<file path="src/rtl/fifo_drain_scheduler_if.sv">
// Bus bundle between the drain scheduler, the addressed FIFOs and the UART transmitter.
// The master side is the scheduler. The slave side is the FIFO/transmitter environment.
interface fifo_drain_scheduler_if #(
  parameter int unsigned NUM_CHANNELS = 4,
  parameter int unsigned ADRESS_WIDTH = 4,
  parameter int unsigned DATA_WIDTH   = 8
);

  localparam int unsigned GrantWidth = (NUM_CHANNELS > 1) ? $clog2(NUM_CHANNELS) : 1;

  // Arbitration inputs
  logic [NUM_CHANNELS-1:0] channel_enable;
  logic [NUM_CHANNELS-1:0] fifo_empty;

  // Shared FIFO pop bus
  logic [DATA_WIDTH-1:0]   fifo_data;
  logic [ADRESS_WIDTH-1:0] pop_adress;
  logic                    pop_enable;

  // Transmit handshake
  logic [DATA_WIDTH-1:0]   tx_data;
  logic                    tx_valid;
  logic                    tx_ready;

  // Status
  logic                    busy;
  logic [GrantWidth-1:0]   grant;

  modport master (
    input  channel_enable,
    input  fifo_empty,
    input  fifo_data,
    input  tx_ready,
    output pop_adress,
    output pop_enable,
    output tx_data,
    output tx_valid,
    output busy,
    output grant
  );

  modport slave (
    output channel_enable,
    output fifo_empty,
    output fifo_data,
    output tx_ready,
    input  pop_adress,
    input  pop_enable,
    input  tx_data,
    input  tx_valid,
    input  busy,
    input  grant
  );

endinterface

</file>
<file path="src/rtl/fifo_drain_scheduler.sv">
// Round-robin drain scheduler: pops bytes from NUM_CHANNELS addressed FIFOs over a shared bus
// and hands them one at a time to a single transmitter on a valid/ready handshake.
// Up to BURST_LENGTH bytes are drained from a granted channel before the pointer rotates.
module fifo_drain_scheduler #(
  parameter int unsigned NUM_CHANNELS = 4,
  parameter int unsigned ADRESS_WIDTH = 4,
  parameter int unsigned DATA_WIDTH   = 8,
  parameter int unsigned BASE_ADRESS  = 0,
  parameter int unsigned BURST_LENGTH = 1
) (
  input logic                    clock,
  input logic                    reset,
  fifo_drain_scheduler_if.master bus
);

  localparam int unsigned GrantWidth = (NUM_CHANNELS > 1) ? $clog2(NUM_CHANNELS) : 1;
  // Must hold the value BURST_LENGTH itself, reached on the last byte of a full burst.
  localparam int unsigned BurstWidth = $clog2(BURST_LENGTH + 1);

  typedef enum logic [1:0] {
    StIdle,
    StPop,
    StCapture,
    StSend
  } state_e;

  state_e                  state;
  logic [GrantWidth-1:0]   rr_pointer;
  logic [GrantWidth-1:0]   grant_q;
  logic [BurstWidth-1:0]   burst_count;
  logic [ADRESS_WIDTH-1:0] pop_adress_q;
  logic                    pop_enable_q;
  logic [DATA_WIDTH-1:0]   tx_data_q;
  logic                    tx_valid_q;
  logic                    busy_q;

  logic [NUM_CHANNELS-1:0] eligible;
  logic                    pick_valid;
  logic [GrantWidth-1:0]   pick;
  logic [ADRESS_WIDTH-1:0] pick_adress;
  logic [GrantWidth-1:0]   grant_wrap;
  logic                    burst_more;

  assign eligible = bus.channel_enable & ~bus.fifo_empty;

  // Rotating priority search: first eligible channel at or above rr_pointer, with wrap.
  always_comb begin
    int unsigned idx;
    pick_valid = 1'b0;
    pick       = '0;
    idx        = 0;
    for (int unsigned k = 0; k < NUM_CHANNELS; k++) begin
      idx = (32'(rr_pointer) + k) % NUM_CHANNELS;
      if (!pick_valid && eligible[idx[GrantWidth-1:0]]) begin
        pick_valid = 1'b1;
        pick       = idx[GrantWidth-1:0];
      end
    end
  end

  // Address of the picked channel, truncated to the bus width.
  assign pick_adress = ADRESS_WIDTH'(BASE_ADRESS + 32'(pick));

  // Next round-robin start point once the current grant ends.
  assign grant_wrap = (32'(grant_q) == NUM_CHANNELS - 1) ? '0 : grant_q + 1'b1;

  // Stay on the granted channel only while the burst has room and it still has data and is
  // enabled; masking mid-byte never aborts the byte already in flight.
  assign burst_more = (32'(burst_count) + 32'd1 < BURST_LENGTH) &&
                      bus.channel_enable[grant_q] && !bus.fifo_empty[grant_q];

  // Scheduler FSM with registered bus and handshake outputs.
  always_ff @(posedge clock) begin
    if (reset) begin
      state        <= StIdle;
      rr_pointer   <= '0;
      grant_q      <= '0;
      burst_count  <= '0;
      pop_adress_q <= '0;
      pop_enable_q <= 1'b0;
      tx_data_q    <= '0;
      tx_valid_q   <= 1'b0;
      busy_q       <= 1'b0;
    end else begin
      unique case (state)
        StIdle: begin
          if (pick_valid) begin
            grant_q      <= pick;
            pop_adress_q <= pick_adress;
            burst_count  <= '0;
            pop_enable_q <= 1'b1;
            busy_q       <= 1'b1;
            state        <= StPop;
          end
        end
        StPop: begin
          // The addressed FIFO registers its output on this edge.
          pop_enable_q <= 1'b0;
          state        <= StCapture;
        end
        StCapture: begin
          tx_data_q  <= bus.fifo_data;
          tx_valid_q <= 1'b1;
          state      <= StSend;
        end
        StSend: begin
          if (bus.tx_ready) begin
            tx_valid_q  <= 1'b0;
            burst_count <= burst_count + 1'b1;
            if (burst_more) begin
              pop_enable_q <= 1'b1;
              state        <= StPop;
            end else begin
              rr_pointer <= grant_wrap;
              busy_q     <= 1'b0;
              state      <= StIdle;
            end
          end
        end
        default: begin
          state <= StIdle;
        end
      endcase
    end
  end

  assign bus.pop_adress = pop_adress_q;
  assign bus.pop_enable = pop_enable_q;
  assign bus.tx_data    = tx_data_q;
  assign bus.tx_valid   = tx_valid_q;
  assign bus.busy       = busy_q;
  assign bus.grant      = grant_q;

endmodule

</file>
<file path="src/flat_wrapper.sv">
// flat-port wrapper written by rule: the top's interface ports become plain ports
module fifo_drain_scheduler_flat 
#(
  parameter int unsigned NUM_CHANNELS = 4,
  parameter int unsigned ADRESS_WIDTH = 4,
  parameter int unsigned DATA_WIDTH   = 8,
  parameter int unsigned BASE_ADRESS  = 0,
  parameter int unsigned BURST_LENGTH = 1
)
  (clock, reset, bus_channel_enable, bus_fifo_empty, bus_fifo_data, bus_tx_ready, bus_pop_adress, bus_pop_enable, bus_tx_data, bus_tx_valid, bus_busy, bus_grant);
  fifo_drain_scheduler_if #(.NUM_CHANNELS(NUM_CHANNELS), .ADRESS_WIDTH(ADRESS_WIDTH), .DATA_WIDTH(DATA_WIDTH)) bus_i ();
  input logic clock;
  input logic reset;
  input wire logic [$bits(bus_i.channel_enable)-1:0] bus_channel_enable;
  input wire logic [$bits(bus_i.fifo_empty)-1:0] bus_fifo_empty;
  input wire logic [$bits(bus_i.fifo_data)-1:0] bus_fifo_data;
  input wire logic [$bits(bus_i.tx_ready)-1:0] bus_tx_ready;
  output wire logic [$bits(bus_i.pop_adress)-1:0] bus_pop_adress;
  output wire logic [$bits(bus_i.pop_enable)-1:0] bus_pop_enable;
  output wire logic [$bits(bus_i.tx_data)-1:0] bus_tx_data;
  output wire logic [$bits(bus_i.tx_valid)-1:0] bus_tx_valid;
  output wire logic [$bits(bus_i.busy)-1:0] bus_busy;
  output wire logic [$bits(bus_i.grant)-1:0] bus_grant;
  assign bus_i.channel_enable = bus_channel_enable;
  assign bus_i.fifo_empty = bus_fifo_empty;
  assign bus_i.fifo_data = bus_fifo_data;
  assign bus_i.tx_ready = bus_tx_ready;
  assign bus_pop_adress = bus_i.pop_adress;
  assign bus_pop_enable = bus_i.pop_enable;
  assign bus_tx_data = bus_i.tx_data;
  assign bus_tx_valid = bus_i.tx_valid;
  assign bus_busy = bus_i.busy;
  assign bus_grant = bus_i.grant;
  fifo_drain_scheduler #(.NUM_CHANNELS(NUM_CHANNELS), .ADRESS_WIDTH(ADRESS_WIDTH), .DATA_WIDTH(DATA_WIDTH), .BASE_ADRESS(BASE_ADRESS), .BURST_LENGTH(BURST_LENGTH)) u_core (.clock(clock), .reset(reset), .bus(bus_i));
endmodule
</file>
<file path="config.mk">
export PLATFORM = ihp-sg13g2
export DESIGN_NAME = fifo_drain_scheduler_flat
export DESIGN_NICKNAME = d
export VERILOG_FILES = /design/src/rtl/fifo_drain_scheduler_if.sv /design/src/rtl/fifo_drain_scheduler.sv /design/src/flat_wrapper.sv
export SDC_FILE = /design/constraint.sdc
export NUM_CORES = 1
export LEC_CHECK = 0
export ABC_CLOCK_PERIOD_IN_PS = 900
export BUFFER_PORTS_ARGS = -buffer_cell sg13g2_buf_2
export CAP_MARGIN = 20
export CORE_AREA = 18 18 81 84
export DETAILED_ROUTE_END_ITERATION = 8
export DIE_AREA = 0 0 99 102
export PLACE_DENSITY = 0.77
export SYNTH_ARGS = -nofsm -noshare
export SYNTH_HDL_FRONTEND = slang
export SYNTH_SLANG_ARGS = --single-unit
</file>
<file path="constraint.sdc">
create_clock -name clock -period 0.9 [get_ports clock]
set_input_delay 0.18 -clock clock [delete_from_list [all_inputs] [get_ports clock]]
set_output_delay 0.18 -clock clock [all_outputs]
set_load 0.02 [all_outputs]
</file>
Yosys cells after proc, flatten, opt, wreduce, memory -nomap -nowiden

Index checks and enable logic that the tools add are counted.

Muxes and demuxes: 37
Add/subtract/negate cells: 6
Equality and inequality tests: 8
Magnitude comparators: 6
Bitwise operators: 3
Reduce and logical (&&, ||, !) cells: 20

Operators with widths:

| cell                  | count |
|---|---|
| $lt A32 B1 Y1 const B | 1 |
| $mux W1               | 19 |
| $lt A2 B3 Y1 const B  | 5 |
| $mux W2               | 7 |
| $bmux W1 S2           | 6 |
| $pmux W2 S4           | 1 |
| $reduce_and A4 Y1     | 2 |
| $eq A2 B2 Y1 const B  | 3 |
| $pmux W1 S2           | 3 |
| $reduce_and A2 Y1     | 3 |
| $reduce_and A3 Y1     | 2 |
| $logic_and A1 B1 Y1   | 5 |
| $add A2 B1 Y2 const B | 2 |
| $add A2 B2 Y2 const B | 2 |
| $and A4 B4 Y4         | 1 |
| $logic_not A1 Y1      | 4 |
| $ne A2 B1 Y1 const B  | 2 |
| $ne A2 B2 Y1 const B  | 2 |
| $not A4 Y4            | 1 |
| $reduce_bool A2 Y1    | 2 |
| $pmux W1 S3           | 1 |
| $reduce_bool A3 Y1    | 1 |
| $add A1 B1 Y2 const B | 1 |
| $eq A2 B1 Y1 const B  | 1 |
| 3 further kinds       | 3 |

Output and inout bits: 17
Input bits: 19
Bits in registers: 18

Longest topological paths before layout

Gate-level depths: netlist of the first run.

Word-level depth: 16
Depth in mapped cells: 5
Depth with buffers taken out: 5

Worst setup path before layout of the first run

Ideal clock, no wire load.

Path type: input port to flip-flop
From: input port bus_fifo_empty[1]
To: register u_core.grant_q[1] (netlist: u_core.bus.grant[1])
Buffers on the path: 0
Path slack: 0.111 ns
Stages on the path: 5
Arrival: 0.651 ns
Setup time: 0.138 ns
Cell sequence: nand2b_2 > nand4_1 > nand2_2 > nor3_1 > a221oi_1

Cells in the longest elaborated chain, start to end: 15

RTL lines:

| what                               | line                       | text |
|---|---|---|
| from (decl)                        | flat_wrapper.sv:15         | `input wire logic [$bits(bus_i.fifo_empty)-1:0] bus_fifo_empty;` |
| $not A4 Y4 *                       | fifo_drain_scheduler.sv:44 | `assign eligible = bus.channel_enable & ~bus.fifo_empty;` |
| $and A4 B4 Y4 *                    | fifo_drain_scheduler.sv:44 |  |
| $bmux W1 S2                        | fifo_drain_scheduler.sv:54 | `if (!pick_valid && eligible[idx[GrantWidth-1:0]]) begin` |
| $mux W1 (implied by the code)      | fifo_drain_scheduler.sv:54 |  |
| $mux W1                            | fifo_drain_scheduler.sv:54 |  |
| $logic_not A1 Y1                   | fifo_drain_scheduler.sv:54 |  |
| $logic_and A1 B1 Y1                | fifo_drain_scheduler.sv:54 |  |
| $mux W1                            | fifo_drain_scheduler.sv:54 |  |
| $logic_not A1 Y1                   | fifo_drain_scheduler.sv:54 |  |
| $logic_and A1 B1 Y1                | fifo_drain_scheduler.sv:54 |  |
| $mux W1                            | fifo_drain_scheduler.sv:54 |  |
| $logic_not A1 Y1                   | fifo_drain_scheduler.sv:54 |  |
| $logic_and A1 B1 Y1                | fifo_drain_scheduler.sv:54 |  |
| $mux W1                            | fifo_drain_scheduler.sv:54 |  |
| $reduce_and A2 Y1 (no source line) | n/a                        |  |
| to (signal assigned)               | fifo_drain_scheduler.sv:88 | `grant_q <= pick;` |
| to (decl)                          | fifo_drain_scheduler.sv:29 | `logic [GrantWidth-1:0] grant_q;` |

Every way passes the cells marked *; elsewhere a longest branch is shown, timed or not. The select of a mux whose other input is x is not followed.
A chain may end at the register's enable or synchronous reset.

Worst setup path after layout of the first run

From: register u_core.state[0]
To: register u_core.tx_data_q[3] (netlist: u_core.bus.tx_data[3])

Cells in the longest elaborated chain, start to end: 1

RTL lines:

| what                   | line                        | text |
|---|---|---|
| from (decl)            | fifo_drain_scheduler.sv:27  | `state_e state;` |
| from (signal assigned) | fifo_drain_scheduler.sv:75  | `state <= StIdle;` |
| from (signal assigned) | fifo_drain_scheduler.sv:93  | `state <= StPop;` |
| from (signal assigned) | fifo_drain_scheduler.sv:99  | `state <= StCapture;` |
| $eq A2 B2 Y1           | fifo_drain_scheduler.sv:85  | `unique case (state)` |
| to (signal assigned)   | fifo_drain_scheduler.sv:102 | `tx_data_q <= bus.fifo_data;` |
| to (decl)              | fifo_drain_scheduler.sv:33  | `logic [DATA_WIDTH-1:0] tx_data_q;` |

Every way passes these cells.

==> results of run 1 <==
placed cells by master (no fill, tap or decap), drive strengths merged:
cell type / count
buf: 47
nand2: 21
a21oi: 19
tiehi: 17
dfrbpq: 17
inv: 9
nor2: 8
nand2b: 6
o21ai: 5
nor2b: 3
nand3: 2
nand4: 2
nor3: 2
a221oi: 2
tielo: 2
xnor2: 1
or2: 1
critical path: cells and delay by family, from the launching register on:
family	cells	cell delay (ns)
simple gates	2	0.15
compound gates	1	0.09
buf+inv	2	0.21
flops	1	0.24
final cells by class:
class | count | area, um^2
tie | 19 | 137.9
clock buffer | 5 | 45.36
timing repair buffer | 42 | 382.8
fill | 245 | 1914
sequential | 17 | 836.4
multi-input combinational | 72 | 644.1
inverter | 6 | 32.66
clock inverter | 3 | 16.33
power by group:
group          switching [mW]  total, mW  internal (mW)
sequential             0.0308       1.13           1.09
combinational           0.141      0.253          0.113
clock                   0.167      0.287          0.120
what timing repair did:
action | 4_1_cts | 5_1_grt
setup buffers | 0 | 1
endpoints found under the hold margin | 0 | 0
hold buffers | 0 | 0
gates resized for setup | 0 | 3
setup endpoints to repair | 0 | 7
sequential cells by signal, summed over array words and instances, names as in the netlist:
| register | count |
|---|---|
| u_core.bus.grant | 2 |
| u_core.rr_pointer | 2 |
| u_core.bus.tx_data | 8 |
| u_core.bus.tx_valid | 1 |
| u_core.state | 2 |
| u_core.bus.busy | 1 |
| u_core.bus.pop_enable | 1 |
cells by family (layout without fill, tap and decap cells):
kind of cell           Yosys count  in the layout  synth area share
buffers and inverters           12             56           0.04971
AND/OR/NAND/NOR                 45             45            0.2439
XOR/XNOR                         1              1          0.009249
AO/OA/AOI/OAI                   26             26            0.1572
flip-flops                      17             17            0.5306
other                            2             19          0.009249
worst max-delay path by stage:
stage	endpoint	slack [ns]	depth (start not counted)
2_1_floorplan	u_core.bus.grant[1]	0.11	5
3_3_place_gp	u_core.bus.grant[1]	0.003	6
3_5_place_dp	u_core.bus.grant[1]	-0.02	7
4_1_cts	u_core.bus.tx_data[3]	0.04	5
5_1_grt	u_core.bus.grant[1]	0.007	4
6_report	u_core.bus.tx_data[3]	0.08	5
routing by layer:
metal,up-vias,routed length [um],GRT usage
Metal1,453,-,-
Metal2,360,1682,0.1194
Metal3,10,1489,0.07952
Metal4,0,34,0
Metal5,-,0,0
stage by stage:
stage	instance area, um^2	total power, mW	worst slack, ns
after floorplan	1693	1.278	0.1106
after global placement	2005	1.374	0.002792
after detailed placement	2005	1.383	-0.01863
after CTS	2067	1.664	0.04067
after global routing	2096	1.746	0.006928
final	2096	1.665	0.08393
==> impl_metrics.yaml, run 1 <==
die:
  coreArea_um2: 4010
  start_util: 0.3914
  boundaryPins: 36
  taps: 0
  dieWidth_um: 99
  die_h_um: 102
  dieArea_um2: 10100
  rows: 17
critical_path:
  cp_slowest_cell: "dfrbpq_1"
  r2r_cells: 5
  worstPathMaxFanout: 5
  startpoint: "u_core.state[0]"
  max_stage_delay_ns: 0.24
  reg2reg_slack_ns: 0.08
  cp-start-kind: "flip-flop"
  worstPathRequired_ns: 0.95
  crit_chain: "inv_1 > nand2_1 > buf_2 > nand2_1 > a21oi_1"
  cp-end-kind: "flip-flop"
  reg2reg_from: "u_core.state[0]"
  timing.rr.end: "u_core.bus.tx_data[3]"
  crit_type: "flip-flop to flip-flop"
  cpMostUsedCell: "nand2_1"
  arrival_ns: 0.87
grt:
  gr-total-overflow: 0
  grt_pass1_wl_um: 5364
  grt_max_degree: 9
  grt_pass1_vias: 888
  grt_usage: 0.04881
  antenna_found_initial: 0
timing:
  hold_viol: 0
  fmax_mhz: 1225
  drv_fanout: 0
  drv_slew: 0
  tns_ns: 0
  setup_violations: 0
  layout_min_cycle_time_ns: 0.8161
  slew_headroom: 0.9245
  rsz0062_at_grt: "no"
  fin_crit_sh: 0.9067
  holdWs_ns: 0.1620
  tightest_slew_ns: 0.1892
  fin_skew_ns: 0.004071
pwr:
  pwr_density_cell_nw_per_um2: 794.6
  power_leakage_nw: 126.7
  vdd_drop_max_v: 0.007661
synthesis:
  postSynthAreaPerCell_um2: 15.24
  postSynthCellCount: 103
  yosysWarnings: 1
  ys_types: 21
  seq_area_frac_synth: 0.5306
  ys.flop_type: "dfrbpq_1"
  synth.most_common_cell: "nand2_1"
  syn_area_um2: 1569
  ys_seq_elements: 17
  synthTopCellsByArea: "dfrbpq_1 (53%), a21oi_1 (11%), nand2_1 (9.2%)"
  synth.largest_area_cell: "dfrbpq_1"
  yosys-top-cells-count: "nand2_1 (20), a21oi_1 (19), dfrbpq_1 (17)"
  yosys.area.top_type_share: 0.5306
clock_tree:
  cts_sinks: 17
  cts_buffer_depth: 2
  cts_made_buffers: 5
  cts.htree.levels: 2
  cts_tree: "done"
  clk_latency_ns: 0.18
  clk_pin_slew_ns: 0.06
  clockRootBuffer: "buf_2"
placed_design:
  gp_congestion: 0.5132
  placedCellCount: 155
  portBuffers: 33
  hpwl_um: 2741
final_layout:
  fin_nets: 182
  fin_cells: 164
  area_delta_synth_final_pct: 33.53
  final_core_util: 0.5226
  diodes: 0
  drive_gt1_frac: 0.2866
worst_hold_path:
  hold_class: "input port to flip-flop"
  whs_endpoint: "u_core.bus.tx_data[7]"
  hold_start: "bus_fifo_data[7]"
  hold_depth: 3
detailed_routing:
  vias_per_cell: 5.018
  wl_per_cell_um: 19.54
  vias: 823
  drc: 0
  drt-pass1-iter-count: 4
  drt_iter0_markers: 63
  ant_nets: 0
  wl_um: 3205
flow_run:
  drv_cap: 0
status:
  status: "complete, no violations"
(Power assumes the default switching activity.)
==> run 2, diff against run 1 <==
--- a/config.mk
+++ b/config.mk
@@ -8,9 +8,10 @@
 export ABC_CLOCK_PERIOD_IN_PS = 900
 export BUFFER_PORTS_ARGS = -buffer_cell sg13g2_buf_2
 export CAP_MARGIN = 20
-export CORE_AREA = 18 18 81 84
+export CORE_AREA = 20 20 83 86
+export CTS_BUF_LIST = sg13g2_buf_4
 export DETAILED_ROUTE_END_ITERATION = 8
-export DIE_AREA = 0 0 99 102
+export DIE_AREA = 0 0 103 106
 export PLACE_DENSITY = 0.77
 export SYNTH_ARGS = -nofsm -noshare
 export SYNTH_HDL_FRONTEND = slang
==> run 2 against run 1 <==
  * Design area is 1.3% lower
  * Global-route usage is 0.36 points lower
  * Non-clock buffer count is 5 lower
  * Highest routed layer unchanged
  * Wire length is 2.4% higher
  * Final cell count is 3.0% lower
  * Register-to-register slack better by 0.02 ns
  * Critical path depth stayed put
  * Maximum frequency is 2.9% higher
  * Combinational power is 6% lower
  * First-iteration DRC count is 30% lower
==> impl_metrics.yaml, run 2 (synthesis gave the netlist of run 1 again) <==
grt:
  grt_usage: 0.04518
  gr-total-overflow: 0
  grt_pass1_vias: 803
  grt_max_degree: 9
  antenna_found_initial: 0
  grt_pass1_wl_um: 5256
clock_tree:
  cts_made_buffers: 5
  clk_latency_ns: 0.18
  cts_buffer_depth: 2
  postCtsHoldBufs: 0
  cts_tree: "done"
  cts_setup_buffers: 0
  clk_pin_slew_ns: 0.04
  cts.htree.levels: 2
  cts-resized-gates: 0
  cts_sinks: 17
  clockRootBuffer: "buf_4"
pwr:
  p_comb_frac: 0.136
  switching_share: 0.1934
  power_leakage_nw: 114.8
  power_switching_mw: 0.3390
  pwr_density_cell_nw_per_um2: 847.2
  power.share.sequential: 0.644
  clockPowerShare: 0.220
  p_int_mw: 1.413
  vdd_drop_max_v: 0.01355
detailed_routing:
  vias: 779
  vias_per_cell: 4.899
  drc: 0
  wl_um: 3281
  ant_nets: 0
  drt_iter0_markers: 44
  wl_per_cell_um: 20.64
  drt-pass1-iter-count: 4
timing:
  tightest_slew_ns: 0.1757
  rsz0062_at_grt: "no"
  fmax_mhz: 1261
  fin_skew_ns: 0.001466
  fin_crit_sh: 0.8809
  hold_viol: 0
  drv_fanout: 0
  drv_slew: 0
  layout_min_cycle_time_ns: 0.7928
  tns_ns: 0
  setup_violations: 0
  slew_headroom: 0.9299
die:
  boundaryPins: 36
  start_util: 0.4159
  rows: 16
  die_h_um: 106
  dieWidth_um: 103
  coreArea_um2: 3774
  dieArea_um2: 10920
  taps: 0
critical_path:
  cp-end-kind: "flip-flop"
  crit_chain: "inv_1 > a21oi_1 > o21ai_1 > nand2_1 > a221oi_1"
  max_stage_delay_ns: 0.23
  worstPathMaxFanout: 7
  arrival_ns: 0.83
  cp-start-kind: "flip-flop"
  crit_type: "flip-flop to flip-flop"
  cp_slowest_cell: "dfrbpq_1"
  worstPathRequired_ns: 0.94
final_layout:
  fin_nets: 177
  diodes: 0
  mostFrequentLayoutCells: "buf_2 (34), nand2_1 (20), a21oi_1 (19)"
  fin_cells: 159
  final_core_util: 0.5481
  drive_gt1_frac: 0.2830
  final_common_cell: "buf_2"
  largest_reg_flops: 8
  area_delta_synth_final_pct: 31.79
placed_design:
  placedCellCount: 151
  hpwl_um: 2778
  gp_congestion: 0.5146
  portBuffers: 33
worst_hold_path:
  hold_class: "input port to flip-flop"
flow_run:
  drv_cap: 0
status:
  status: "complete, no violations"
==> run 2: path summary, 6_finish.rpt <==
check                       start                    end  slack (ns)  depth (start not counted)
max          u_core.rr_pointer[1]    u_core.bus.grant[1]        0.11                          5
max reg2reg  u_core.rr_pointer[1]    u_core.bus.grant[1]        0.11                          5
min              bus_fifo_data[6]  u_core.bus.tx_data[6]        0.17                          3
min reg2reg   u_core.bus.tx_valid    u_core.bus.tx_valid        0.29                          2
==> run 2: critical path, delay by kind of cell (launching register included) <==
family                 cells  cell delay (ns)
AOI/OAI and AO/OA          3             0.27
DFF                        1             0.23
buffers and inverters      1             0.07
and+or+nand+nor            1             0.07
==> run 2: power groups by stage <==
stage	registers, mW	logic [mW]	clock network, mW
4_1_cts	1.13	0.240	0.396
3_5_place_dp	1.14	0.239	0
3_3_place_gp	1.14	0.233	0
5_1_grt	1.13	0.266	0.425
2_1_floorplan	1.16	0.123	0
6_report	1.13	0.239	0.385
==> run 2: through the flow <==
| step | power (mW) | area [um^2] | setup WS [ns] | hold slack, ns |
|---|---|---|---|---|
| after global placement | 1.369 | 1978 | 0.01384 | 0.2806 |
| final | 1.752 | 2068 | 0.1072 | 0.1721 |
| after global routing | 1.826 | 2068 | 0.02648 | 0.1738 |
| after detailed placement | 1.377 | 1978 | 0.004940 | 0.2844 |
| after floorplan | 1.278 | 1693 | 0.1106 | 0.2327 |
| after CTS | 1.764 | 2067 | 0.08810 | 0.1689 |
==> run 2: final cells by class <==
cell class	count	area, um^2
Clock buffer	5	72.58
Clock inverter	3	16.33
Fill cell	225	1706
Inverter	6	32.66
Multi-Input combinational cell	72	644.1
Sequential cell	17	834.6
Tie cell	19	137.9
Timing Repair Buffer	37	330.2
==> run 2: per-layer routing <==
| metal | up-vias | GRT usage | routed length, um |
|---|---|---|---|
| Metal5 | - | 0 | 0 |
| Metal4 | 0 | 0.002299 | 71 |
| Metal2 | 316 | 0.1356 | 2092 |
| Metal1 | 445 | - | - |
| Metal3 | 18 | 0.05563 | 1117 |
==> run 3, diff against run 2 <==
--- a/config.mk
+++ b/config.mk
@@ -8,11 +8,13 @@
 export ABC_CLOCK_PERIOD_IN_PS = 900
 export BUFFER_PORTS_ARGS = -buffer_cell sg13g2_buf_2
 export CAP_MARGIN = 20
-export CORE_AREA = 20 20 83 86
+export CELL_PAD_IN_SITES_DETAIL_PLACEMENT = 1
+export CELL_PAD_IN_SITES_GLOBAL_PLACEMENT = 2
+export CORE_MARGIN = 20
+export CORE_UTILIZATION = 31
 export CTS_BUF_LIST = sg13g2_buf_4
 export DETAILED_ROUTE_END_ITERATION = 8
-export DIE_AREA = 0 0 103 106
-export PLACE_DENSITY = 0.77
+export PLACE_DENSITY_LB_ADDON = 0.1
 export SYNTH_ARGS = -nofsm -noshare
 export SYNTH_HDL_FRONTEND = slang
 export SYNTH_SLANG_ARGS = --single-unit
==> run 3 against run 2 <==
  * Via count is 0.39% lower
  * Clock skew up 0.0035 ns
  * Sequential share of layout area shrank 0.16 points
  * Critical path depth decreased by 1
  * Final cell count is 0.63% higher
  * Flip-flop and latch count is the same
  * Critical endpoint is now u_core.rr_pointer[1]
  * Highest routed layer unchanged
==> impl_metrics.yaml, run 3 (synthesis gave the netlist of run 1 again) <==
critical_path:
  cp_top_family: "simple AND/OR/NAND/NOR gates"
  cpMostUsedCell: "nor2_1"
  cp-start-kind: "flip-flop"
  cp-end-kind: "flip-flop"
  cp_num_buf_inv: 0
  crit_type: "flip-flop to flip-flop"
  cp_slowest_cell: "dfrbpq_1"
  worstPathMaxFanout: 8
  reg2reg_from: "u_core.state[1]"
  reg2reg_slack_ns: 0.08
  startpoint: "u_core.state[1]"
  arrival_ns: 0.88
  crit_chain: "nand3_1 > nor2_1 > a21oi_1 > nor2_1"
  worstPathRequired_ns: 0.96
  max_stage_delay_ns: 0.27
clock_tree:
  clockRootBuffer: "buf_4"
  cts_tree: "done"
  clk_pin_slew_ns: 0.04
  postCtsHoldBufs: 0
  cts_buffer_depth: 2
  clk_latency_ns: 0.18
  cts_made_buffers: 5
  cts.htree.levels: 2
  cts_sinks: 17
detailed_routing:
  drt_iter0_markers: 36
  drc: 0
  vias_per_cell: 4.850
  drt-pass1-iter-count: 4
  vias: 776
  wl_um: 3491
  wl_per_cell_um: 21.82
  ant_nets: 0
grt:
  grt_pass1_wl_um: 5414
  gr-total-overflow: 0
  grt_pass1_vias: 856
  antenna_found_initial: 0
  grt_usage: 0.04122
  grt_max_degree: 9
die:
  coreArea_um2: 4801
  dieWidth_um: 111.2
  die_h_um: 111.2
  rows: 18
  taps: 0
  start_util: 0.3269
  boundaryPins: 36
  dieArea_um2: 12360
final_layout:
  fin_nets: 178
  final_common_cell: "buf_2"
  drive_gt1_frac: 0.2688
  diodes: 0
  largest_reg_flops: 8
  area_delta_synth_final_pct: 32.02
  mostFrequentLayoutCells: "buf_2 (33), nand2_1 (20), a21oi_1 (19)"
timing:
  layout_min_cycle_time_ns: 0.8165
  fmax_mhz: 1225
  hold_viol: 0
  setup_violations: 0
  slew_headroom: 0.9243
  tightest_slew_ns: 0.1899
  fin_crit_sh: 0.9072
  fin_skew_ns: 0.004946
  drv_fanout: 0
  rsz0062_at_grt: "no"
  drv_slew: 0
  finalWorstSetupSlack_ns: 0.08353
pwr:
  pwr_density_cell_nw_per_um2: 849.4
  power_switching_mw: 0.3471
  power.share.sequential: 0.641
  power_leakage_nw: 161.4
  clockPowerShare: 0.222
  p_int_mw: 1.413
  switching_share: 0.1972
  vdd_drop_max_v: 0.003046
  total_power_mw: 1.760
  p_comb_frac: 0.137
worst_hold_path:
  hold_start: "bus_fifo_data[2]"
  hold_class: "input port to flip-flop"
flow_run:
  drv_cap: 0
placed_design:
  portBuffers: 33
  hpwl_um: 2925
  place_ws_ns: -0.06586
  gp_congestion: 0.4922
status:
  status: "complete, no violations"
## run 3: cell types whose count changed in the layout (fill, tap and decap cells not counted)
cell and delta:
buf_1 +2, buf_2 -1, dfrbpq_1 +1, dfrbpq_2 -1
## run 3: per-layer routing
layer | wire (um) | global-route usage
Metal4 | 14 | 0
Metal2 | 2012 | 0.1077
Metal3 | 1465 | 0.06308
Metal5 | 0 | 0
## run 3: cell type report
class	instances	area (um^2)
fillers	367	2729
flip-flops and latches	17	832.8
multi-input cells	72	644.1
repair buffers	38	335.7
tie cells	19	137.9
clock buffers	5	72.58
inverters	6	32.66
clock inverters	3	16.33
## run 3: repair_timing
action,in CTS,in global routing
setup buffers,0,0
endpoints found under the setup margin,0,1
gates resized for setup,0,0
## run 3: final timing paths
| path | endpoint | cells past startpoint |
|---|---|---|
| worst min register to register | u_core.bus.tx_valid | 2 |
| worst min-delay path | u_core.bus.tx_data[2] | 3 |
| worst max-delay path | u_core.rr_pointer[1] | 4 |
| worst max register to register | u_core.rr_pointer[1] | 4 |
## run 3: power groups by stage
stage / sequential, mW / combinational (mW) / clock, mW
2_1_floorplan: 1.16 / 0.123 / 0
3_3_place_gp: 1.14 / 0.241 / 0
3_5_place_dp: 1.14 / 0.243 / 0
4_1_cts: 1.13 / 0.244 / 0.407
5_1_grt: 1.13 / 0.267 / 0.445
6_report: 1.13 / 0.241 / 0.390
## run 3: worst min-delay path: stages
cell,delay (ns)
buf_2,0.06
nand2_1,0.03
a21oi_1,0.05
## run 3: metrics by stage
| stage | utilization | cells | instance area, um^2 | hold slack, ns | TNS (ns) |
|---|---|---|---|---|---|
| floorplan | - | 120 | 1693 | 0.2327 | 0 |
| global placement | 0.4131 | 152 | 1983 | 0.2797 | -0.01646 |
| detailed placement | 0.4131 | 152 | 1983 | 0.2866 | -0.08966 |
| CTS | 0.4316 | 160 | 2072 | 0.1581 | 0 |
| global route | 0.4316 | 160 | 2072 | 0.1569 | 0 |
| finish | 0.4316 | 160 | 2072 | 0.1654 | 0 |
